This design was run with modified .lib files in place of the original ASAP7 PDK's. Gate delays, capacitances and power were changed (see the excerpt below), so these are not the results of the original ASAP7. The PDK's .lef, .gds and wire RC files are unchanged.

[src/rtl/branch_resolve_ctrl_if.sv]
// Request, comparator, redirect and lookup signals of the branch resolution controller.
// The slave modport is the controller's view; master is its environment.
interface branch_resolve_ctrl_if #(
   parameter int CNT_W = 16
);
   logic             i_valid;
   logic             o_ready;
   logic [31:0]      i_pc;
   logic [31:0]      i_imm;
   logic [2:0]       i_funct3;
   logic [31:0]      i_dataA;
   logic [31:0]      i_dataB;
   logic             i_pred_taken;
   logic [31:0]      o_cmpA;
   logic [31:0]      o_cmpB;
   logic             o_br_comp;
   logic             o_brUn;
   logic             i_brEq;
   logic             i_brLT;
   logic             o_redir_valid;
   logic             i_redir_ready;
   logic [31:0]      o_redir_pc;
   logic             o_flush;
   logic             o_illegal;
   logic [31:0]      i_lookup_pc;
   logic             o_lookup_taken;
   logic [CNT_W-1:0] o_mispred_cnt;

   modport slave (
      input  i_valid, i_pc, i_imm, i_funct3, i_dataA, i_dataB, i_pred_taken,
      input  i_brEq, i_brLT, i_redir_ready, i_lookup_pc,
      output o_ready, o_cmpA, o_cmpB, o_br_comp, o_brUn, o_redir_valid,
      output o_redir_pc, o_flush, o_illegal, o_lookup_taken, o_mispred_cnt
   );

   modport master (
      output i_valid, i_pc, i_imm, i_funct3, i_dataA, i_dataB, i_pred_taken,
      output i_brEq, i_brLT, i_redir_ready, i_lookup_pc,
      input  o_ready, o_cmpA, o_cmpB, o_br_comp, o_brUn, o_redir_valid,
      input  o_redir_pc, o_flush, o_illegal, o_lookup_taken, o_mispred_cnt
   );
endinterface

[src/rtl/branch_resolve_ctrl.sv]
// Resolves one conditional branch at a time through an external comparator, trains a
// 2-bit branch history table and redirects fetch on a mispredict.
module branch_resolve_ctrl #(
   parameter int BHT_IDX_W = 4,
   parameter int CNT_W     = 16
) (
   input logic                  clk,
   input logic                  rst,
   branch_resolve_ctrl_if.slave bus
);
   localparam int BHT_N = 1 << BHT_IDX_W;

   localparam logic [1:0] IDLE    = 2'd0;
   localparam logic [1:0] CMP     = 2'd1;
   localparam logic [1:0] RESOLVE = 2'd2;
   localparam logic [1:0] REDIR   = 2'd3;

   logic [1:0]           state_r;
   logic [1:0]           nextState_s;
   logic [31:0]          pc_r;
   logic [31:0]          imm_r;
   logic [2:0]           funct3_r;
   logic                 pred_r;
   logic [31:0]          cmpA_r;
   logic [31:0]          cmpB_r;
   logic                 brEq_r;
   logic                 brLT_r;
   logic                 ready_r;
   logic                 brComp_r;
   logic                 brUn_r;
   logic                 flush_r;
   logic                 illegal_r;
   logic                 redirValid_r;
   logic [31:0]          redirPc_r;
   logic [CNT_W-1:0]     cnt_r;
   logic [1:0]           bht_r [BHT_N];
   logic                 legal_s;
   logic                 liveTaken_s;
   logic                 taken_s;
   logic [BHT_IDX_W-1:0] bhtIdx_s;
   logic [BHT_IDX_W-1:0] lookupIdx_s;
   logic                 unusedLookup_s;

   function automatic logic takenDecode(input logic [2:0] f3, input logic eq, input logic lt);
      case (f3)
         3'b000:         takenDecode = eq;
         3'b001:         takenDecode = !eq;
         3'b100, 3'b110: takenDecode = lt;
         3'b101, 3'b111: takenDecode = !lt;
         default:        takenDecode = 1'b0;
      endcase
   endfunction

   // Condition decode, table indices and next-state selection.
   always_comb begin
      legal_s     = (funct3_r[2:1] != 2'b01);
      liveTaken_s = legal_s && takenDecode(funct3_r, bus.i_brEq, bus.i_brLT);
      taken_s     = legal_s && takenDecode(funct3_r, brEq_r, brLT_r);
      bhtIdx_s    = pc_r[BHT_IDX_W+1:2];
      lookupIdx_s = bus.i_lookup_pc[BHT_IDX_W+1:2];
      nextState_s = state_r;
      case (state_r)
         IDLE: begin
            if (bus.i_valid) nextState_s = CMP;
            else             nextState_s = IDLE;
         end
         CMP: nextState_s = RESOLVE;
         RESOLVE: begin
            if (flush_r) nextState_s = REDIR;
            else         nextState_s = IDLE;
         end
         REDIR: begin
            if (bus.i_redir_ready) nextState_s = IDLE;
            else                   nextState_s = REDIR;
         end
         default: nextState_s = IDLE;
      endcase
   end

   // FSM, request latch and registered control outputs.
   always_ff @(posedge clk) begin
      if (rst) begin
         state_r      <= IDLE;
         ready_r      <= 1'b1;
         brComp_r     <= 1'b0;
         brUn_r       <= 1'b0;
         flush_r      <= 1'b0;
         illegal_r    <= 1'b0;
         redirValid_r <= 1'b0;
         redirPc_r    <= 32'd0;
         pc_r         <= 32'd0;
         imm_r        <= 32'd0;
         funct3_r     <= 3'd0;
         pred_r       <= 1'b0;
         cmpA_r       <= 32'd0;
         cmpB_r       <= 32'd0;
         brEq_r       <= 1'b0;
         brLT_r       <= 1'b0;
      end else begin
         state_r      <= nextState_s;
         ready_r      <= (nextState_s == IDLE);
         brComp_r     <= (nextState_s == CMP);
         brUn_r       <= (nextState_s == CMP) && (bus.i_funct3[2:1] == 2'b11);
         redirValid_r <= (nextState_s == REDIR);
         // Flush is decided from the live comparator result so it lands in RESOLVE.
         flush_r      <= (state_r == CMP) && legal_s && (liveTaken_s != pred_r);
         illegal_r    <= (state_r == CMP) && !legal_s;
         if ((state_r == IDLE) && bus.i_valid) begin
            pc_r     <= bus.i_pc;
            imm_r    <= bus.i_imm;
            funct3_r <= bus.i_funct3;
            pred_r   <= bus.i_pred_taken;
            cmpA_r   <= bus.i_dataA;
            cmpB_r   <= bus.i_dataB;
         end
         if (state_r == CMP) begin
            brEq_r <= bus.i_brEq;
            brLT_r <= bus.i_brLT;
         end
         if ((state_r == RESOLVE) && flush_r) begin
            redirPc_r <= taken_s ? (pc_r + imm_r) : (pc_r + 32'd4);
         end
      end
   end

   // Saturating mispredict counter, stepped together with the flush decision.
   always_ff @(posedge clk) begin
      if (rst) begin
         cnt_r <= {CNT_W{1'b0}};
      end else if ((state_r == CMP) && legal_s && (liveTaken_s != pred_r) &&
                   (cnt_r != {CNT_W{1'b1}})) begin
         cnt_r <= cnt_r + {{(CNT_W-1){1'b0}}, 1'b1};
      end else begin
         cnt_r <= cnt_r;
      end
   end

   // Branch history table: 2-bit saturating counters trained in RESOLVE.
   always_ff @(posedge clk) begin
      if (rst) begin
         for (int i = 0; i < BHT_N; i++) begin
            bht_r[i] <= 2'b01;
         end
      end else if ((state_r == RESOLVE) && legal_s) begin
         if (taken_s && (bht_r[bhtIdx_s] != 2'b11)) begin
            bht_r[bhtIdx_s] <= bht_r[bhtIdx_s] + 2'b01;
         end else if (!taken_s && (bht_r[bhtIdx_s] != 2'b00)) begin
            bht_r[bhtIdx_s] <= bht_r[bhtIdx_s] - 2'b01;
         end else begin
            bht_r[bhtIdx_s] <= bht_r[bhtIdx_s];
         end
      end
   end

   assign unusedLookup_s     = ^{bus.i_lookup_pc[31:BHT_IDX_W+2], bus.i_lookup_pc[1:0]};
   assign bus.o_lookup_taken = bht_r[lookupIdx_s][1];
   assign bus.o_ready        = ready_r;
   assign bus.o_cmpA         = cmpA_r;
   assign bus.o_cmpB         = cmpB_r;
   assign bus.o_br_comp      = brComp_r;
   assign bus.o_brUn         = brUn_r;
   assign bus.o_redir_valid  = redirValid_r;
   assign bus.o_redir_pc     = redirPc_r;
   assign bus.o_flush        = flush_r;
   assign bus.o_illegal      = illegal_r;
   assign bus.o_mispred_cnt  = cnt_r;
endmodule
[src/flat_wrapper.sv]
// flat-port wrapper written by rule: the top's interface ports become plain ports
module branch_resolve_ctrl_flat 
#(
   parameter int BHT_IDX_W = 4,
   parameter int CNT_W     = 16
)
  (clk, rst, bus_i_valid, bus_i_pc, bus_i_imm, bus_i_funct3, bus_i_dataA, bus_i_dataB, bus_i_pred_taken, bus_i_brEq, bus_i_brLT, bus_i_redir_ready, bus_i_lookup_pc, bus_o_ready, bus_o_cmpA, bus_o_cmpB, bus_o_br_comp, bus_o_brUn, bus_o_redir_valid, bus_o_redir_pc, bus_o_flush, bus_o_illegal, bus_o_lookup_taken, bus_o_mispred_cnt);
  branch_resolve_ctrl_if #(.CNT_W(CNT_W)) bus_i ();
  input logic clk;
  input logic rst;
  input wire logic [$bits(bus_i.i_valid)-1:0] bus_i_valid;
  input wire logic [$bits(bus_i.i_pc)-1:0] bus_i_pc;
  input wire logic [$bits(bus_i.i_imm)-1:0] bus_i_imm;
  input wire logic [$bits(bus_i.i_funct3)-1:0] bus_i_funct3;
  input wire logic [$bits(bus_i.i_dataA)-1:0] bus_i_dataA;
  input wire logic [$bits(bus_i.i_dataB)-1:0] bus_i_dataB;
  input wire logic [$bits(bus_i.i_pred_taken)-1:0] bus_i_pred_taken;
  input wire logic [$bits(bus_i.i_brEq)-1:0] bus_i_brEq;
  input wire logic [$bits(bus_i.i_brLT)-1:0] bus_i_brLT;
  input wire logic [$bits(bus_i.i_redir_ready)-1:0] bus_i_redir_ready;
  input wire logic [$bits(bus_i.i_lookup_pc)-1:0] bus_i_lookup_pc;
  output wire logic [$bits(bus_i.o_ready)-1:0] bus_o_ready;
  output wire logic [$bits(bus_i.o_cmpA)-1:0] bus_o_cmpA;
  output wire logic [$bits(bus_i.o_cmpB)-1:0] bus_o_cmpB;
  output wire logic [$bits(bus_i.o_br_comp)-1:0] bus_o_br_comp;
  output wire logic [$bits(bus_i.o_brUn)-1:0] bus_o_brUn;
  output wire logic [$bits(bus_i.o_redir_valid)-1:0] bus_o_redir_valid;
  output wire logic [$bits(bus_i.o_redir_pc)-1:0] bus_o_redir_pc;
  output wire logic [$bits(bus_i.o_flush)-1:0] bus_o_flush;
  output wire logic [$bits(bus_i.o_illegal)-1:0] bus_o_illegal;
  output wire logic [$bits(bus_i.o_lookup_taken)-1:0] bus_o_lookup_taken;
  output wire logic [$bits(bus_i.o_mispred_cnt)-1:0] bus_o_mispred_cnt;
  assign bus_i.i_valid = bus_i_valid;
  assign bus_i.i_pc = bus_i_pc;
  assign bus_i.i_imm = bus_i_imm;
  assign bus_i.i_funct3 = bus_i_funct3;
  assign bus_i.i_dataA = bus_i_dataA;
  assign bus_i.i_dataB = bus_i_dataB;
  assign bus_i.i_pred_taken = bus_i_pred_taken;
  assign bus_i.i_brEq = bus_i_brEq;
  assign bus_i.i_brLT = bus_i_brLT;
  assign bus_i.i_redir_ready = bus_i_redir_ready;
  assign bus_i.i_lookup_pc = bus_i_lookup_pc;
  assign bus_o_ready = bus_i.o_ready;
  assign bus_o_cmpA = bus_i.o_cmpA;
  assign bus_o_cmpB = bus_i.o_cmpB;
  assign bus_o_br_comp = bus_i.o_br_comp;
  assign bus_o_brUn = bus_i.o_brUn;
  assign bus_o_redir_valid = bus_i.o_redir_valid;
  assign bus_o_redir_pc = bus_i.o_redir_pc;
  assign bus_o_flush = bus_i.o_flush;
  assign bus_o_illegal = bus_i.o_illegal;
  assign bus_o_lookup_taken = bus_i.o_lookup_taken;
  assign bus_o_mispred_cnt = bus_i.o_mispred_cnt;
  branch_resolve_ctrl #(.BHT_IDX_W(BHT_IDX_W), .CNT_W(CNT_W)) u_core (.clk(clk), .rst(rst), .bus(bus_i));
endmodule
[config.mk]
export PLATFORM = asap7
export DESIGN_NAME = branch_resolve_ctrl_flat
export DESIGN_NICKNAME = d
export VERILOG_FILES = /design/src/rtl/branch_resolve_ctrl_if.sv /design/src/rtl/branch_resolve_ctrl.sv /design/src/flat_wrapper.sv
export SDC_FILE = /design/constraint.sdc
export NUM_CORES = 1
export LEC_CHECK = 0
export ABC_AREA = 1
export ABC_CLOCK_PERIOD_IN_PS = 250
export BUFFER_PORTS_ARGS = -buffer_cell BUFx2_ASAP7_75t_R
export CAP_MARGIN = 0
export CORE_ASPECT_RATIO = 0.75
export CORE_MARGIN = 1
export CORE_UTILIZATION = 52
export CORNER = TC
export DETAILED_ROUTE_END_ITERATION = 7
export GPL_ROUTABILITY_DRIVEN = 1
export PLACE_DENSITY_LB_ADDON = 0.05
export SLEW_MARGIN = 15
export SYNTH_ARGS = -nofsm -noshare
export SYNTH_HDL_FRONTEND = slang
export SYNTH_SLANG_ARGS = --single-unit
export TC_NLDM_LIB_FILES = /design/modified/asap7sc7p5t_AO_RVT_TT_nldm_211120.lib /design/modified/asap7sc7p5t_INVBUF_RVT_TT_nldm_220122.lib /design/modified/asap7sc7p5t_OA_RVT_TT_nldm_211120.lib /design/modified/asap7sc7p5t_SIMPLE_RVT_TT_nldm_211120.lib /design/modified/asap7sc7p5t_SEQ_RVT_TT_nldm_220123.lib
export TNS_END_PERCENT = 1
[constraint.sdc]
# times in ps, capacitances in fF
create_clock -name clk -period 250 [get_ports clk]
set_input_delay 50 -clock clk [delete_from_list [all_inputs] [get_ports clk]]
set_output_delay 50 -clock clk [all_outputs]
set_load 2 [all_outputs]
[asap7_excerpts/config.mk]
# Excerpt of asap7/config.mk
# The design's config.mk overrides what is set with ?=.
export DONT_USE_CELLS          = *x1p*_ASAP7* *xp*_ASAP7*
export DONT_USE_CELLS          += SDF* ICG*
export MIN_ROUTING_LAYER       ?= M2
export MIN_CLK_ROUTING_LAYER   ?= M4
export MAX_ROUTING_LAYER       ?= M7
[asap7_excerpts/tech.lef]
# Excerpt of asap7/lef/asap7_tech_1x_201209.lef
LAYER M2
  TYPE ROUTING ;
  DIRECTION HORIZONTAL ;
  WIDTH 0.018 ;
  PITCH 0.045 0.036 ;
END M2
LAYER M3
  TYPE ROUTING ;
  DIRECTION VERTICAL ;
  PITCH 0.036 ;
  WIDTH 0.018 ;
END M3
LAYER M4
  TYPE ROUTING ;
  DIRECTION HORIZONTAL ;
  PITCH 0.048 ;
  WIDTH 0.024 ;
END M4
LAYER M5
  TYPE ROUTING ;
  DIRECTION VERTICAL ;
  PITCH 0.048 ;
  WIDTH 0.024 ;
END M5
LAYER M6
  TYPE ROUTING ;
  DIRECTION HORIZONTAL ;
  PITCH 0.064 ;
  WIDTH 0.032 ;
END M6
LAYER M7
  TYPE ROUTING ;
  DIRECTION VERTICAL ;
  PITCH 0.064 ;
  WIDTH 0.032 ;
  TYPE ROUTING ;
  DIRECTION VERTICAL ;
END M7
# Excerpt of asap7/lef/asap7sc7p5t_28_R_1x_220121a.lef
SITE asap7sc7p5t
  CLASS CORE ;
  SIZE 0.054 BY 0.270 ;
END asap7sc7p5t
[asap7_excerpts/setRC.tcl]
# Excerpt of asap7/setRC.tcl
# kohm/um and fF/um, for estimates until the routed wires are extracted.
set_layer_rc -layer M2 -resistance 4.62311E-02 -capacitance 1.84542E-01
set_layer_rc -layer M3 -resistance 3.63251E-02 -capacitance 1.53955E-01
set_layer_rc -layer M4 -resistance 2.03083E-02 -capacitance 1.89434E-01
set_layer_rc -layer M5 -resistance 1.93005E-02 -capacitance 1.71593E-01
set_layer_rc -layer M6 -resistance 1.18619E-02 -capacitance 1.76146E-01
set_layer_rc -layer M7 -resistance 1.25311E-02 -capacitance 1.47030E-01
set_wire_rc -signal -resistance 3.23151E-02 -capacitance 1.73323E-01
set_wire_rc -clock -resistance 5.13971E-02 -capacitance 1.44549E-01
[asap7_excerpts/modified/cells.lib]
/* modified .lib (not the original values) */
/* An excerpt, not the whole library; the values are the modified ones that the flow read. It holds,
   for a selection of cell families, the type with the most total area after synthesis of the first
   run. Some cells of the worst setup path after layout of the first run are included. Some of that
   path's arcs have their delay table, with only the index points near the path's slews and loads.
   Where several tables fit an arc's edges, the slowest sets its delay; tables that set no delay on
   this path are left out. Further tables are examples, with their first few index points only. All
   files have the units and conditions of the first. Everything else is left out. */
/* /design/modified/asap7sc7p5t_AO_RVT_TT_nldm_211120.lib (modified) */
library (asap7sc7p5t_AO_RVT_TT_nldm_211120) {
  delay_model : table_lookup;
  capacitive_load_unit (1,ff);
  leakage_power_unit : "1pW";
  time_unit : "1ps";
  voltage_unit : "1V";
  input_threshold_pct_fall : 50;
  input_threshold_pct_rise : 50;
  nom_voltage : 0.7;
  output_threshold_pct_fall : 50;
  output_threshold_pct_rise : 50;
  slew_lower_threshold_pct_fall : 10;
  slew_lower_threshold_pct_rise : 10;
  slew_upper_threshold_pct_fall : 90;
  slew_upper_threshold_pct_rise : 90;
  lu_table_template (delay_template_7x7_x1) {
    variable_1 : input_net_transition;
    variable_2 : total_output_net_capacitance;
  }
  power_lut_template (power_template_7x7_x1) {
    variable_1 : input_transition_time;
    variable_2 : total_output_net_capacitance;
  }
  cell (AO21x1_ASAP7_75t_R) {
    area : 0.08748;
    pin (Y) {
      direction : output;
      function : "(A1 * A2) + (B)";
      timing () {
        related_pin : "A2";
        timing_sense : positive_unate;
        timing_type : combinational;
        cell_fall (delay_template_7x7_x1) {
          index_1 ("5, 10");
          index_2 ("0.72, 1.44");
          values ( \
            "16.6314, 19.2859", \
            "17.8824, 20.5401" \
          );
        }
      }
      timing () {
        related_pin : "B";
        timing_sense : positive_unate;
        timing_type : combinational;
        when : "(!A1 * A2)";
        cell_rise (delay_template_7x7_x1) {
          index_1 ("5, 10, 20, 40");
          index_2 ("0.72, 1.44");
          values ( \
            "12.1012, 14.8158", \
            "13.6528, 16.3727", \
            "16.265, 18.9931", \
            "19.914, 22.6854" \
          );
        }
        cell_fall (delay_template_7x7_x1) {
          index_1 ("5, 10");
          index_2 ("0.72, 1.44");
          values ( \
            "18.3128, 20.9979", \
            "19.4114, 22.0967" \
          );
        }
      }
    }
    pin (A1) {
      direction : input;
      capacitance : 0.589387;
    }
    pin (A2) {
      direction : input;
      capacitance : 0.604221;
    }
    pin (B) {
      direction : input;
      capacitance : 0.604981;
    }
  }
  cell (AOI21x1_ASAP7_75t_R) {
    area : 0.11664;
    leakage_power () {
      value : 260.266;
    }
    pin (Y) {
      direction : output;
      function : "(!A1 * !B) + (!A2 * !B)";
      timing () {
        related_pin : "A2";
        timing_sense : negative_unate;
        timing_type : combinational;
        cell_rise (delay_template_7x7_x1) {
          index_1 ("10, 20");
          index_2 ("0.36, 0.72, 1.44");
          values ( \
            "8.9804, 10.2297, 12.7501", \
            "10.9728, 12.4223, 15.1093" \
          );
        }
      }
      internal_power () {
        related_pin : "B";
        when : "(!A1 * !A2)";
        rise_power (power_template_7x7_x1) {
          index_1 ("5, 10, 20");
          index_2 ("0.36, 0.72, 1.44");
          values ( \
            "0.235901, 0.239572, 0.244051", \
            "0.230558, 0.235124, 0.239254", \
            "0.230315, 0.230258, 0.231691" \
          );
        }
      }
    }
    pin (A1) {
      direction : input;
      capacitance : 1.17927;
    }
    pin (A2) {
      direction : input;
      capacitance : 1.02109;
    }
    pin (B) {
      direction : input;
      capacitance : 1.20243;
    }
  }
}
/* /design/modified/asap7sc7p5t_INVBUF_RVT_TT_nldm_220122.lib (modified) */
library (asap7sc7p5t_INVBUF_RVT_TT_nldm_211120) {
  lu_table_template (delay_template_7x7_x1) {
    variable_1 : input_net_transition;
    variable_2 : total_output_net_capacitance;
  }
  cell (BUFx2_ASAP7_75t_R) {
    area : 0.0729;
    leakage_power () {
      value : 171.897;
    }
    pin (Y) {
      direction : output;
      function : "A";
    }
    pin (A) {
      direction : input;
      capacitance : 0.55565;
    }
  }
  cell (BUFx3_ASAP7_75t_R) {
    area : 0.08748;
    pin (Y) {
      direction : output;
      function : "A";
      timing () {
        related_pin : "A";
        timing_sense : positive_unate;
        timing_type : combinational;
        cell_fall (delay_template_7x7_x1) {
          index_1 ("20, 40");
          index_2 ("1.44, 2.88, 5.76");
          values ( \
            "16.0764, 17.6926, 20.4201", \
            "20.6069, 22.307, 25.1251" \
          );
        }
      }
    }
    pin (A) {
      direction : input;
      capacitance : 0.654774;
    }
  }
  cell (INVx1_ASAP7_75t_R) {
    area : 0.04374;
    leakage_power () {
      value : 75.715;
    }
    pin (Y) {
      direction : output;
      function : "!A";
      timing () {
        related_pin : "A";
        timing_sense : negative_unate;
        timing_type : combinational;
        cell_rise (delay_template_7x7_x1) {
          index_1 ("5, 10, 20");
          index_2 ("0.72, 1.44, 2.88");
          values ( \
            "6.14736, 8.75871, 13.8622", \
            "7.74243, 10.3382, 15.4085", \
            "10.3179, 13.5891, 18.8365" \
          );
        }
      }
    }
    pin (A) {
      direction : input;
      capacitance : 0.731515;
    }
  }
}
/* /design/modified/asap7sc7p5t_OA_RVT_TT_nldm_211120.lib (modified) */
library (asap7sc7p5t_OA_RVT_TT_nldm_211120) {
  lu_table_template (delay_template_7x7_x1) {
    variable_1 : input_net_transition;
    variable_2 : total_output_net_capacitance;
  }
  power_lut_template (power_template_7x7_x1) {
    variable_1 : input_transition_time;
    variable_2 : total_output_net_capacitance;
  }
  cell (OA21x2_ASAP7_75t_R) {
    area : 0.10206;
    leakage_power () {
      value : 309.41;
    }
    pin (Y) {
      direction : output;
      function : "(A1 * B) + (A2 * B)";
      timing () {
        related_pin : "A1";
        timing_sense : positive_unate;
        timing_type : combinational;
        cell_rise (delay_template_7x7_x1) {
          index_1 ("5, 10, 20");
          index_2 ("1.44, 2.88, 5.76");
          values ( \
            "20.6142, 24.2184, 30.4742", \
            "22.1006, 25.7024, 31.9504", \
            "25.3357, 28.8829, 35.1418" \
          );
        }
      }
      internal_power () {
        related_pin : "B";
        when : "(!A1 * A2)";
        rise_power (power_template_7x7_x1) {
          index_1 ("5, 10");
          index_2 ("1.44, 2.88, 5.76");
          values ( \
            "0.145887, 0.152937, 0.16009", \
            "0.142777, 0.149614, 0.15695" \
          );
        }
      }
    }
    pin (A1) {
      direction : input;
      capacitance : 0.615699;
    }
    pin (A2) {
      direction : input;
      capacitance : 0.649229;
    }
    pin (B) {
      direction : input;
      capacitance : 0.635646;
    }
  }
}
/* /design/modified/asap7sc7p5t_SIMPLE_RVT_TT_nldm_211120.lib (modified) */
library (asap7sc7p5t_SIMPLE_RVT_TT_nldm_211120) {
  lu_table_template (delay_template_7x7_x1) {
    variable_1 : input_net_transition;
    variable_2 : total_output_net_capacitance;
  }
  cell (AND2x2_ASAP7_75t_R) {
    area : 0.08748;
    leakage_power () {
      value : 296.576;
    }
    pin (Y) {
      direction : output;
      function : "(A * B)";
      timing () {
        related_pin : "A";
        timing_sense : positive_unate;
        timing_type : combinational;
        cell_rise (delay_template_7x7_x1) {
          index_1 ("5, 10, 20");
          index_2 ("1.44, 2.88, 5.76");
          values ( \
            "13.5389, 16.0355, 20.373", \
            "14.3828, 16.8719, 21.2261", \
            "15.9913, 18.4761, 22.8192" \
          );
        }
      }
    }
    pin (A) {
      direction : input;
      capacitance : 0.565491;
    }
    pin (B) {
      direction : input;
      capacitance : 0.615797;
    }
  }
  cell (MAJx2_ASAP7_75t_R) {
    area : 0.13122;
    leakage_power () {
      value : 422.778;
    }
    pin (Y) {
      direction : output;
      function : "(A * B) + (A * C) + (B * C)";
      timing () {
        related_pin : "A";
        timing_sense : positive_unate;
        timing_type : combinational;
        cell_rise (delay_template_7x7_x1) {
          index_1 ("5, 10");
          index_2 ("1.44, 2.88");
          values ( \
            "18.7536, 22.0814", \
            "20.0302, 23.3513" \
          );
        }
      }
    }
    pin (A) {
      direction : input;
      capacitance : 0.800808;
    }
    pin (B) {
      direction : input;
      capacitance : 1.51113;
    }
    pin (C) {
      direction : input;
      capacitance : 1.28507;
    }
  }
  cell (NAND2x1_ASAP7_75t_R) {
    area : 0.08748;
    leakage_power () {
      value : 150.539;
    }
    pin (Y) {
      direction : output;
      function : "(!A) + (!B)";
      timing () {
        related_pin : "A";
        timing_sense : negative_unate;
        timing_type : combinational;
        cell_rise (delay_template_7x7_x1) {
          index_1 ("5, 10");
          index_2 ("0.72, 1.44");
          values ( \
            "8.30168, 10.673", \
            "9.674, 12.1232" \
          );
        }
      }
    }
    pin (A) {
      direction : input;
      capacitance : 1.17832;
    }
    pin (B) {
      direction : input;
      capacitance : 1.17849;
    }
  }
  cell (NOR2x1_ASAP7_75t_R) {
    area : 0.08748;
    leakage_power () {
      value : 94.3722;
    }
    pin (Y) {
      direction : output;
      function : "(!A * !B)";
      timing () {
        related_pin : "A";
        timing_sense : negative_unate;
        timing_type : combinational;
        cell_rise (delay_template_7x7_x1) {
          index_1 ("5, 10");
          index_2 ("0.72, 1.44, 2.88");
          values ( \
            "7.69181, 10.017, 14.5977", \
            "8.93795, 11.2815, 15.886" \
          );
        }
      }
    }
    pin (A) {
      direction : input;
      capacitance : 1.21165;
    }
    pin (B) {
      direction : input;
      capacitance : 1.23079;
    }
  }
  cell (OR3x1_ASAP7_75t_R) {
    area : 0.08748;
    leakage_power () {
      value : 220.294;
    }
    pin (Y) {
      direction : output;
      function : "(A) + (B) + (C)";
      timing () {
        related_pin : "A";
        timing_sense : positive_unate;
        timing_type : combinational;
        cell_rise (delay_template_7x7_x1) {
          index_1 ("5, 10");
          index_2 ("0.72, 1.44");
          values ( \
            "11.1759, 13.7466", \
            "12.5835, 15.1493" \
          );
        }
      }
    }
    pin (A) {
      direction : input;
      capacitance : 0.721641;
    }
    pin (B) {
      direction : input;
      capacitance : 0.674736;
    }
    pin (C) {
      direction : input;
      capacitance : 0.675085;
    }
  }
  cell (XOR2x2_ASAP7_75t_R) {
    area : 0.16038;
    leakage_power () {
      value : 335.013;
    }
    pin (Y) {
      direction : output;
      function : "(A * !B) + (!A * B)";
      timing () {
        related_pin : "A";
        timing_sense : positive_unate;
        timing_type : combinational;
        when : "!B";
        cell_rise (delay_template_7x7_x1) {
          index_1 ("5, 10, 20");
          index_2 ("1.44, 2.88, 5.76");
          values ( \
            "22.8453, 26.7198, 33.36", \
            "24.0417, 27.9135, 34.5536", \
            "26.26, 30.1138, 36.7307" \
          );
        }
      }
    }
    pin (A) {
      direction : input;
      capacitance : 0.939254;
    }
    pin (B) {
      direction : input;
      capacitance : 0.991472;
    }
  }
}
/* /design/modified/asap7sc7p5t_SEQ_RVT_TT_nldm_220123.lib (modified) */
library (asap7sc7p5t_SEQ_RVT_TT_nldm_220123) {
  lu_table_template (delay_template_7x7) {
    variable_1 : input_net_transition;
    variable_2 : total_output_net_capacitance;
  }
  power_lut_template (passive_power_template_7x1) {
    variable_1 : input_transition_time;
  }
  cell (DFFHQNx1_ASAP7_75t_R) {
    area : 0.2916;
    leakage_power () {
      value : 280.279;
    }
    pin (QN) {
      direction : output;
      function : "IQN";
      timing () {
        related_pin : "CLK";
        timing_sense : non_unate;
        timing_type : rising_edge;
        cell_fall (delay_template_7x7) {
          index_1 ("5, 10, 20");
          index_2 ("1.44, 2.88, 5.76");
          values ( \
            "52.6543, 61.3027, 74.226", \
            "54.4612, 63.1104, 76.0342", \
            "57.865, 66.5125, 79.4395" \
          );
        }
      }
    }
    pin (CLK) {
      direction : input;
      capacitance : 0.59342;
      internal_power () {
        when : "(!D * !QN)";
        fall_power (passive_power_template_7x1) {
          index_1 ("5, 10, 20");
          values ( \
            "0.487761, 0.484844, 0.47983" \
          );
        }
      }
    }
    pin (D) {
      direction : input;
      capacitance : 0.698528;
    }
    ff (IQN,IQNN) {
      clocked_on : "CLK";
      next_state : "!D";
    }
  }
}
# results with the modified .lib
# Cells and area after synthesis of the first run, for the excerpt's cell types
# synth_cells_by_type
lib_cell,n,total_area_um2
DFFHQNx1,226,65.902
OA21x2,255,26.025
AOI21x1,135,15.746
INVx1,266,11.635
NAND2x1,132,11.547
NOR2x1,130,11.372
AO21x1,106,9.273
AND2x2,97,8.486
BUFx2,71,5.176
XOR2x2,27,4.330
OR3x1,25,2.187
BUFx3,6,0.525
MAJx2,4,0.525
other types (24),230,27.250
total,1710,199.979

# Worst setup path after layout of the first run, arc by arc
# With extracted wires. A load is pins plus wire; the timer also models wire resistance, so a delay can differ from the table's value at that load.
# layout_path_start
path_type,reg2out
launch_clock_arrival_ps,63.3
# layout_arcs
lib_cell,arc,edge_in_out,wire_delay_in_ps,in_slew_ps,fanout,load_fF,arc_delay_ps
DFFHQNx1,CLK -> QN,rise -> fall,0.0,17.4,2,1.56,57.6
BUFx3,A -> Y,fall -> fall,0.1,26.9,2,1.47,17.7
AO21x1,A2 -> Y,fall -> fall,0.1,6.3,1,0.72,16.9
AO21x1,B -> Y,fall -> fall,0.1,9.2,1,0.79,19.5
AO21x1,A2 -> Y,fall -> fall,0.1,9.1,1,1.14,19.2
AOI21x1,A2 -> Y,fall -> rise,0.1,11.2,1,0.65,10.2
AO21x1,B -> Y,rise -> rise,0.0,11.7,1,0.74,14.2
BUFx3,A -> Y,rise -> rise,0.1,9.7,1,2.10,13.1
# layout_capture
arrival_ps,232.4
required_time_ps,200.0
slack_ps,-32.4

# results with the modified .lib
==> flow_summary.toml, run 1 <==
[floorplan]
design.die.area_um2 = 468
core_area_um2 = 378
die_x_um = 24.6
start_util_pct = 52.9
fp.dieH_um = 19.0
io_pins = 289
num_rows = 62

[setup_path]
crit_slowest_cell = "DFFHQNx1"
setup.worst_path.class = "flop to output pin"
path_buf_inv = 2
critPathArrivalTime_ps = 232
cp_common_cell = "AO21x1"
cp_max_fo = 2
cp_top_family = "compound AO/OA/AOI/OAI gates"
cp_cell_sequence = "BUFx3 -> AO21x1 -> AO21x1 -> AO21x1 -> AOI21x1 -> AO21x1 -> BUFx3"
crit_path_end_kind = "output pin"
cp.required_ps = 200
slowest_delay_ps = 58
startpoint_type = "flop"

[clock_network]
path_clk_slew_ps = 17
cts_root_buffer = "BUFx8"
cts_buffers = 15
clock_path_buffers = 3
clkLatencyLatePin_ps = 63
cts.sinks = 226
cts_htree_levels = 1
cts_tree = "built"

[timing]
report.final.setup_viol = 75
whs_ps = 4.48
tightest_slew_ps = 199
min_period_ps = 282
hold_violations = 0
period_share_pct = 113
fin_skew_ps = 7.89
max_freq_mhz = 3540
finalWorstSetupSlack_ps = -32.4
final-max-slew-violation-count = 0
relSlewSlack_pct = 38.0
tns_ps = -796
rsz0062_at_grt = "yes"

[placed_design]
gp_congestion = 0.584
io_buffers = 260
hpwlAfterDp_mm = 4.05
pre_cts_slack_ps = -30.4
dpl_cell_area_um2 = 244
placedCellCount = 2309

[synth]
seq_area_frac_synth_pct = 33.0
syn_inst = 1710
syn_avg_cell_area_um2 = 0.117
ys_ff_latch = 226
synth.most_common_cell = "INVx1"
synth.area.top_cells = "DFFHQNx1, OA21x2, AOI21x1, INVx1, NAND2x1"
yosysWarnings = 1
syn_nets = 1881
synthArstFlopShare_pct = 0
yosysUniqueCellTypes = 37
synth_ff_type = "DFFHQNx1"
syn_area_um2 = 200
synth_common_cells = "INVx1, OA21x2, DFFHQNx1, AOI21x1, NAND2x1"
yosysTopAreaCellShare_pct = 33.0
synth_top_cell_by_area = "DFFHQNx1"

[detailed_routing]
drc = 0
drt_first_pass_iters = 4
drtAntennaViolNets = 0
post_drt_wl_per_cell_um = 2.11
drtIter0Drc = 225
vias = 16100
wl_mm = 4.95
viasPerCell = 6.88

[job]
maxCapViolCount = 0

[layout]
fin_nets = 2380
drive_gt1_share_pct = 47.3
area_delta_synth_final_pct = 26.0
postLayoutCellArea_um2 = 252
final_cells = 2342
utilization_pct = 66.7
diodes = 0
fill_cells = 2143

[global_route]
grt_usage_pct = 12.8
grt_pass1_wl_mm = 7.75
globalRoute.totalOverflow = 0
grt_pass1_vias = 15200
grt_max_degree = 71

[power_and_ir_drop]
cellLeakagePower_nw = 389
p_per_area_nw_per_um2 = 11100
vdd_drop_max_mv = 6.00
report.power.total_mw = 2.79

[worst_hold_path]
hold_path_class = "input pin to flop"

[status]
status = "finished with violations"
violations = "negative setup slack"
## sequential cells by signal (all words and copies together) (netlist names), 2 cells and up, named ones only
register,cells
u_core.imm_r,32
u_core.bus.o_cmpA,32
u_core.bus.o_cmpB,32
u_core.funct3_r,3
u_core.state_r,2
u_core.bht_r,32
u_core.bus.o_mispred_cnt,16
u_core.pc_r,32
u_core.bus.o_redir_pc,32
## per-layer routing
layer	global-route usage (%)	vias up	routed length (µm)
M7	0	-	0
M6	0.145	0	5
M5	2.62	4	173
M4	7.39	164	767
M3	21.7	897	2000
M2	31.4	8485	2000
M1	-	6552	-
## report_power, final
part,internal (mW),total (mW),switching [mW],leakage (nW)
sequential,0.987,1.03,0.0404,61.6
combinational,0.363,0.886,0.523,315
clock,0.404,0.881,0.477,12.4
## final cells by class
| cell class | count | area [µm²] | share of cell area (%) |
|---|---|---|---|
| clock inverters | 4 | 0.714 | 0.284 |
| well taps | 124 | 3.62 | 1.44 |
| inverters | 269 | 12.0 | 4.77 |
| clock buffers | 22 | 5.83 | 2.32 |
| multi-input cells | 1130 | 116 | 46.0 |
| flip-flops and latches | 226 | 65.9 | 26.2 |
| repair buffers | 567 | 47.9 | 19.0 |
## cell families (layout without fill, tap and decap cells)
kind of cell    after synthesis  after routing  synth area share (%)
xor+xnor                     33             33                  2.67
simple gates                468            468                  21.2
compound gates              624            624                  33.4
buf+inv                     354            862                  9.48
fa+ha+maj                     5              5                 0.365
flops                       226            226                  33.0
## cell usage in the layout (no fill, tap or decap), types with 3 or more instances in the layout
master    netlist  routed
BUFx16f         0      15
BUFx8           0       3
AND3x2          0       3
AND4x1          5       5
XOR2x2         27      27
NAND2x2         4       6
XNOR2x2         3       3
OA211x2        27      27
AND3x4          3       3
AOI22x1        16      16
BUFx6f          5      28
AOI21x1       135     135
BUFx3           6     276
BUFx2          71     261
MAJx2           4       4
XOR2x1          3       3
NOR2x2          3      12
DFFHQNx1      226     225
OR3x1          25      25
OAI21x1        81      81
NAND2x1       132     130
INVx3           1       3
INVx1         266     260
AO21x1        106     103
OA21x2        255     255
AO21x2          0       3
OR2x2           5       5
INVx2           1       5
NAND3x1         3       3
AND2x2         97      96
AND3x1         58      55
NOR2x1        130     121
## path summary, 6_finish.rpt
check | end | depth (start not counted) | start | slack (ps)
worst max-delay path | bus_o_lookup_taken | 7 | u_core.bht_r[0][1] | -32
worst min register to register | u_core.bht_r[14][0] | 1 | u_core.bht_r[14][0] | 55
worst max register to register | u_core.bus.o_redir_pc[21] | 12 | u_core.pc_r[5] | -25
worst min-delay path | u_core.bus.o_cmpB[13] | 2 | bus_i_dataB[13] | 4
## timing repair
action                                  4_1_cts  5_1_grt
hold endpoints to repair                      1        0
hold buffers                                  2        0
gates resized for setup                      14        7
pin swaps                                    25       12
endpoints found under the setup margin       77       79
setup buffers                                 4        1
(Power assumes the default switching activity.)
==> inputs of run 2 (changes only) <==
--- a/config.mk
+++ b/config.mk
@@ -16,6 +16,7 @@
 export DETAILED_ROUTE_END_ITERATION = 7
 export GPL_ROUTABILITY_DRIVEN = 1
 export PLACE_DENSITY_LB_ADDON = 0.05
+export SKIP_CTS_REPAIR_TIMING = 1
 export SLEW_MARGIN = 15
 export SYNTH_ARGS = -nofsm -noshare
 export SYNTH_HDL_FRONTEND = slang
# results with the modified .lib
==> run 2 against run 1 <==
  * The flow still finishes with violations (negative setup slack)
  * Highest routed layer unchanged
  * Non-clock buffer count is 3 lower
  * Critical path depth stayed put
  * Via count is 0.35% higher
  * Clock-buffer cell count stayed put
  * Hold slack better by 0.74 ps
  * Flip-flop and latch count stayed put
  * Design area hardly changed
  * Largest power group unchanged
  * First-iteration DRC count is 14% higher
  * Clock skew hardly changed
  * Register-to-register slack worse by 2 ps
  * Global-route usage hardly changed
==> flow_summary.toml, run 2 (synthesis gave the netlist of run 1 again) <==
[detailed_routing]
post_drt_wl_per_cell_um = 2.11
drt_first_pass_iters = 4
wl_mm = 4.94
drtAntennaViolNets = 0
drtIter0Drc = 257
drc = 0
vias = 16200
viasPerCell = 6.91

[placed_design]
placedCellCount = 2309
io_buffers = 260
hpwlAfterDp_mm = 4.05
gp_congestion = 0.584

[clock_network]
clkLatencyLatePin_ps = 63
cts_root_buffer = "BUFx8"
clock_path_buffers = 3
cts_tree = "built"
cts.sinks = 226
path_clk_slew_ps = 16
cts_htree_levels = 1
cts_buffers = 15

[setup_path]
startpoint_type = "flop"
cp_common_cell = "AO21x1"
cp_top_family = "compound AO/OA/AOI/OAI gates"
cp_max_fo = 2
cp.required_ps = 200
path_buf_inv = 2
crit_path_end_kind = "output pin"
cp_cell_sequence = "BUFx3 -> AO21x1 -> AO21x1 -> AO21x1 -> AOI21x1 -> AO21x1 -> BUFx3"
crit_slowest_cell = "DFFHQNx1"
cp_num_cells = 7
critPathArrivalTime_ps = 231
r2r_cells = 12
setup.worst_path.class = "flop to output pin"
slowest_delay_ps = 56

[worst_hold_path]
hold_depth = 2
hold_path_class = "input pin to flop"

[timing]
fin_skew_ps = 7.90
tightest_slew_ps = 229
whs_ps = 5.22
final-max-slew-violation-count = 0
report.final.setup_viol = 76
rsz0062_at_grt = "yes"
hold_violations = 0
min_period_ps = 281
finalWorstSetupSlack_ps = -30.6
max_freq_mhz = 3560
tns_ps = -817
period_share_pct = 112
relSlewSlack_pct = 28.6

[floorplan]
start_util_pct = 52.9
fp.dieH_um = 19.0
io_pins = 289
num_rows = 62
core_area_um2 = 378
die_x_um = 24.6
design.die.area_um2 = 468

[layout]
diodes = 0
utilization_pct = 66.6
fill_cells = 2140
final_cell_mix = "BUFx3, BUFx2, INVx1"
drive_gt1_share_pct = 47.4
layout_commonest_cell = "BUFx3"
area_delta_synth_final_pct = 25.9
fin_nets = 2377
final_cells = 2339

[global_route]
grt_use_m2_pct = 31.4
grt_usage_pct = 12.7
globalRoute.totalOverflow = 0
grt_max_degree = 71
grt_pass1_vias = 15100
use_m4_pct = 7.41
grtUsagem3_pct = 21.5
grt_pass1_wl_mm = 7.74
top_usage_layer = "M2"

[power_and_ir_drop]
vdd_drop_max_mv = 6.00
report.power.total_mw = 2.80
p_per_area_nw_per_um2 = 11100
cellLeakagePower_nw = 388

[status]
violations = "negative setup slack"
status = "finished with violations"

[job]
maxCapViolCount = 0
-- run 2: cell types whose count changed in the layout (fill, tap and decap cells not counted), sizes merged --
cell,delta
BUF,-3
-- run 2: where the power goes --
| part | switching, mW | leakage [nW] | total, mW | internal [mW] |
|---|---|---|---|---|
| registers | 0.0405 | 61.6 | 1.03 | 0.987 |
| logic | 0.523 | 314 | 0.888 | 0.364 |
| clock network | 0.477 | 12.4 | 0.881 | 0.404 |
| total | 1.04 | 388 | 2.80 | 1.75 |
-- run 2: final timing paths --
check | startpoint | endpoint | slack [ps]
max | u_core.bht_r[0][1] | bus_o_lookup_taken | -31
min | bus_i_dataB[13] | u_core.bus.o_cmpB[13] | 5
max reg2reg | u_core.pc_r[5] | u_core.bus.o_redir_pc[21] | -27
min reg2reg | u_core.bht_r[8][0] | u_core.bht_r[8][0] | 55
-- run 2: worst register-to-register path, stage delays in order, from the launching register on --
cell      delay, ps
DFFHQNx1         72
NOR2x1           28
NOR2x2           23
NAND2x1          19
NOR2x1           17
NAND2x1          12
NOR2x1           12
INVx1            12
NAND2x1          13
AOI21x1          16
OR2x2            19
NAND2x1           8
AOI21x1          11
-- run 2: per-stage QoR --
stage,cell area (µm²),worst slack (ps)
6_report,252,-30.6
5_1_grt,252,-37.1
4_1_cts,250,-33.8
3_5_place_dp,244,-30.4
3_3_place_gp,244,-30.1
2_1_floorplan,200,-27.4
-- run 2: layout make-up --
cell class              count  area (µm²)  area share (%)
clock buffers              22        5.83            2.32
clock inverters             4       0.714           0.284
inverters                 269        12.0            4.78
multi-input cells        1130         116            46.1
flip-flops and latches    226        65.9            26.2
well taps                 124        3.62            1.44
repair buffers            564        47.7            19.0
-- run 2: layer usage --
layer | up-vias | wire [µm] | part of all wire (%)
M1 | 6546 | - | -
M2 | 8534 | 2000 | 40
M3 | 910 | 1990 | 40
M4 | 165 | 773 | 16
M5 | 4 | 174 | 3.5
M6 | 0 | 5 | 0.10
M7 | - | 0 | 0
==> inputs of run 3 (changes only) <==
--- a/config.mk
+++ b/config.mk
@@ -5,13 +5,12 @@
 export SDC_FILE = /design/constraint.sdc
 export NUM_CORES = 1
 export LEC_CHECK = 0
-export ABC_AREA = 1
 export ABC_CLOCK_PERIOD_IN_PS = 250
 export BUFFER_PORTS_ARGS = -buffer_cell BUFx2_ASAP7_75t_R
 export CAP_MARGIN = 0
 export CORE_ASPECT_RATIO = 0.75
 export CORE_MARGIN = 1
-export CORE_UTILIZATION = 52
+export CORE_UTILIZATION = 51
 export CORNER = TC
 export DETAILED_ROUTE_END_ITERATION = 7
 export GPL_ROUTABILITY_DRIVEN = 1
# results with the modified .lib
==> run 3 against run 2 <==
  * The run still ends with negative setup slack unresolved
  * Clock-buffer cell count down 3
  * Combinational power is 7.5% lower
  * First-iteration DRC count grew 24%
  * Sequential share of layout area is 0.77 points higher
  * Maximum frequency down 18%
  * Register-to-register slack worse by 66 ps
  * Flip-flop and latch count unchanged
  * Cell count decreased by 5.9%
  * Sequential power is essentially flat
  * Design area fell by 2.9%
  * Hold slack improved by 4.0 ps
  * Critical endpoint is now u_core.bus.o_redir_pc[31]
  * Largest cell class unchanged
==> flow_summary.toml, run 3 <==
[status]
status = "finished with violations"
violations = "negative setup slack"

[placed_design]
hpwlAfterDp_mm = 3.68
io_buffers = 260
gp_congestion = 0.597
placedCellCount = 2169

[detailed_routing]
drc = 0
post_drt_wl_per_cell_um = 2.15
vias = 15800
drtIter0Drc = 318
wl_mm = 4.74
drtAntennaViolNets = 0
viasPerCell = 7.20
drt_first_pass_iters = 6

[power_and_ir_drop]
cellLeakagePower_nw = 380
power_frac_seq_pct = 38.4
vdd_drop_max_mv = 6.31
report.power.total_mw = 2.71
switching_power_uw = 985
swShare_pct = 36.4
p_clk_share_pct = 31.3
intPower_mw = 1.72
p_per_area_nw_per_um2 = 11100
power_frac_comb_pct = 30.3

[layout]
area_delta_synth_final_pct = 26.7
final_cells = 2200
drive_gt1_share_pct = 52.5
layout_commonest_cell = "BUFx3"
fin_nets = 2239
final_cell_mix = "BUFx3, BUFx2, DFFHQNx1"
diodes = 0

[clock_network]
cts_htree_levels = 1
cts.sinks = 226
clock_path_buffers = 3
cts_buffers = 15
clkLatencyLatePin_ps = 64
cts_root_buffer = "BUFx8"
cts_tree = "built"
path_clk_slew_ps = 17

[timing]
hold_violations = 0
period_share_pct = 137
rsz0062_at_grt = "yes"
finalWorstSetupSlack_ps = -92.7
min_period_ps = 343
max_freq_mhz = 2920
fin_skew_ps = 8.53
tns_ps = -4897
final-max-slew-violation-count = 0
whs_ps = 9.19
report.final.setup_viol = 80
tightest_slew_ps = 113
relSlewSlack_pct = 64.7

[floorplan]
io_pins = 289
num_rows = 62
design.die.area_um2 = 461
start_util_pct = 51.5
fp.dieH_um = 18.8
core_area_um2 = 375
die_x_um = 24.5

[synth]
synth_common_cells = "DFFHQNx1, INVx1, NAND2x1, OA211x2, BUFx2"
synth_top_cell_by_area = "DFFHQNx1"
synth_ff_type = "DFFHQNx1"
synth.most_common_cell = "DFFHQNx1"
syn_avg_cell_area_um2 = 0.122
synth.area.top_cells = "DFFHQNx1, OA211x2, NAND2x1, INVx1, BUFx2"
yosysTopAreaCellShare_pct = 34.1
yosysWarnings = 1
ys_ff_latch = 226
syn_area_um2 = 193
syn_inst = 1578
yosysUniqueCellTypes = 42
syn_nets = 1749
synthArstFlopShare_pct = 0
seq_area_frac_synth_pct = 34.1

[global_route]
grt_usage_pct = 12.1
grt_pass1_vias = 14300
grt_max_degree = 76
globalRoute.totalOverflow = 0
grt_pass1_wl_mm = 7.26

[setup_path]
slowest_delay_ps = 57
startpoint_type = "flop"
crit_slowest_cell = "DFFHQNx1"
cp.required_ps = 302
cp_max_fo = 3
setup.worst_path.class = "flop to flop"
critPathArrivalTime_ps = 395
cp_cell_sequence = "OR5x2 -> OR3x2 -> OR5x1 -> OR4x1 -> OR4x1 -> OA211x2 -> OA211x2"
crit_path_end_kind = "flop"

[worst_hold_path]
hold_path_class = "input pin to flop"

[job]
maxCapViolCount = 0
[run 3: cell types whose count changed in the layout (fill, tap and decap cells not counted), moves of 36 or more]
cell,before,now
OAI21x1,81,26
OA211x2,27,187
BUFx3,273,309
INVx1,260,210
OA21x2,255,63
NOR2x1,120,30
NAND2x1,130,201
AND2x2,96,53
OR2x2,5,44
OR3x1,25,62
AOI21x1,135,15
[run 3: layer usage]
layer  global-route usage [%]  up-vias  part of all wire (%)  wire length, µm
M1                          -     6311                     -                -
M2                       30.8     8406                    42             1980
M3                       21.3      924                    42             2010
M4                       4.37      186                    11              541
M7                          0        -                     0                0
M5                       2.93        6                   4.1              192
M6                      0.246        2                  0.19                9
[run 3: per-stage QoR]
step / util [%] / worst slack, ps / cell area, µm²
finish: 65.2 / -92.7 / 245
global route: 65.2 / -92.8 / 245
CTS: 64.8 / -94.1 / 243
global placement: 63.1 / -89.4 / 237
floorplan: - / -121 / 193
detailed placement: 63.1 / -92.6 / 237
[run 3: final timing paths]
path | from | end | slack [ps] | cells past startpoint
max reg2reg | u_core.pc_r[6] | u_core.bus.o_redir_pc[31] | -93 | 7
min reg2reg | u_core.bus.o_redir_pc[1] | u_core.bus.o_redir_pc[1] | 61 | 1
max | u_core.pc_r[6] | u_core.bus.o_redir_pc[31] | -93 | 7
min | bus_i_funct3[1] | u_core.bus.o_brUn | 9 | 3
[run 3: critical path: cells and delay by family, from the launching register on]
| family | cells | cell delay (ps) |
|---|---|---|
| simple gates | 5 | 201 |
| compound gates | 2 | 70 |
| flops | 1 | 57 |
[run 3: layout make-up]
cell class	instances	area, µm²
fillers	2121	131
multi-input cells	1010	108
flip-flops and latches	226	65.9
repair buffers	602	51.1
inverters	213	9.37
clock buffers	19	5.31
well taps	124	3.62
clock inverters	6	1.01
[run 3: power by group through the flow]
stage	clock network [mW]	registers, mW	logic, mW
2_1_floorplan	0	1.07	0.551
3_3_place_gp	0	1.06	0.806
3_5_place_dp	0	1.07	0.810
4_1_cts	0.854	1.04	0.813
5_1_grt	0.887	1.04	0.858
6_report	0.847	1.04	0.821
[run 3: cell families after synthesis]
family                   share of synthesized area (%)
AND/OR/NAND/NOR                                   24.2
AO/OA/AOI/OAI                                     24.9
buffers and inverters                             9.90
flip-flops                                        34.1
XOR/XNOR                                          5.23
adder cells (fa/ha/maj)                           1.60
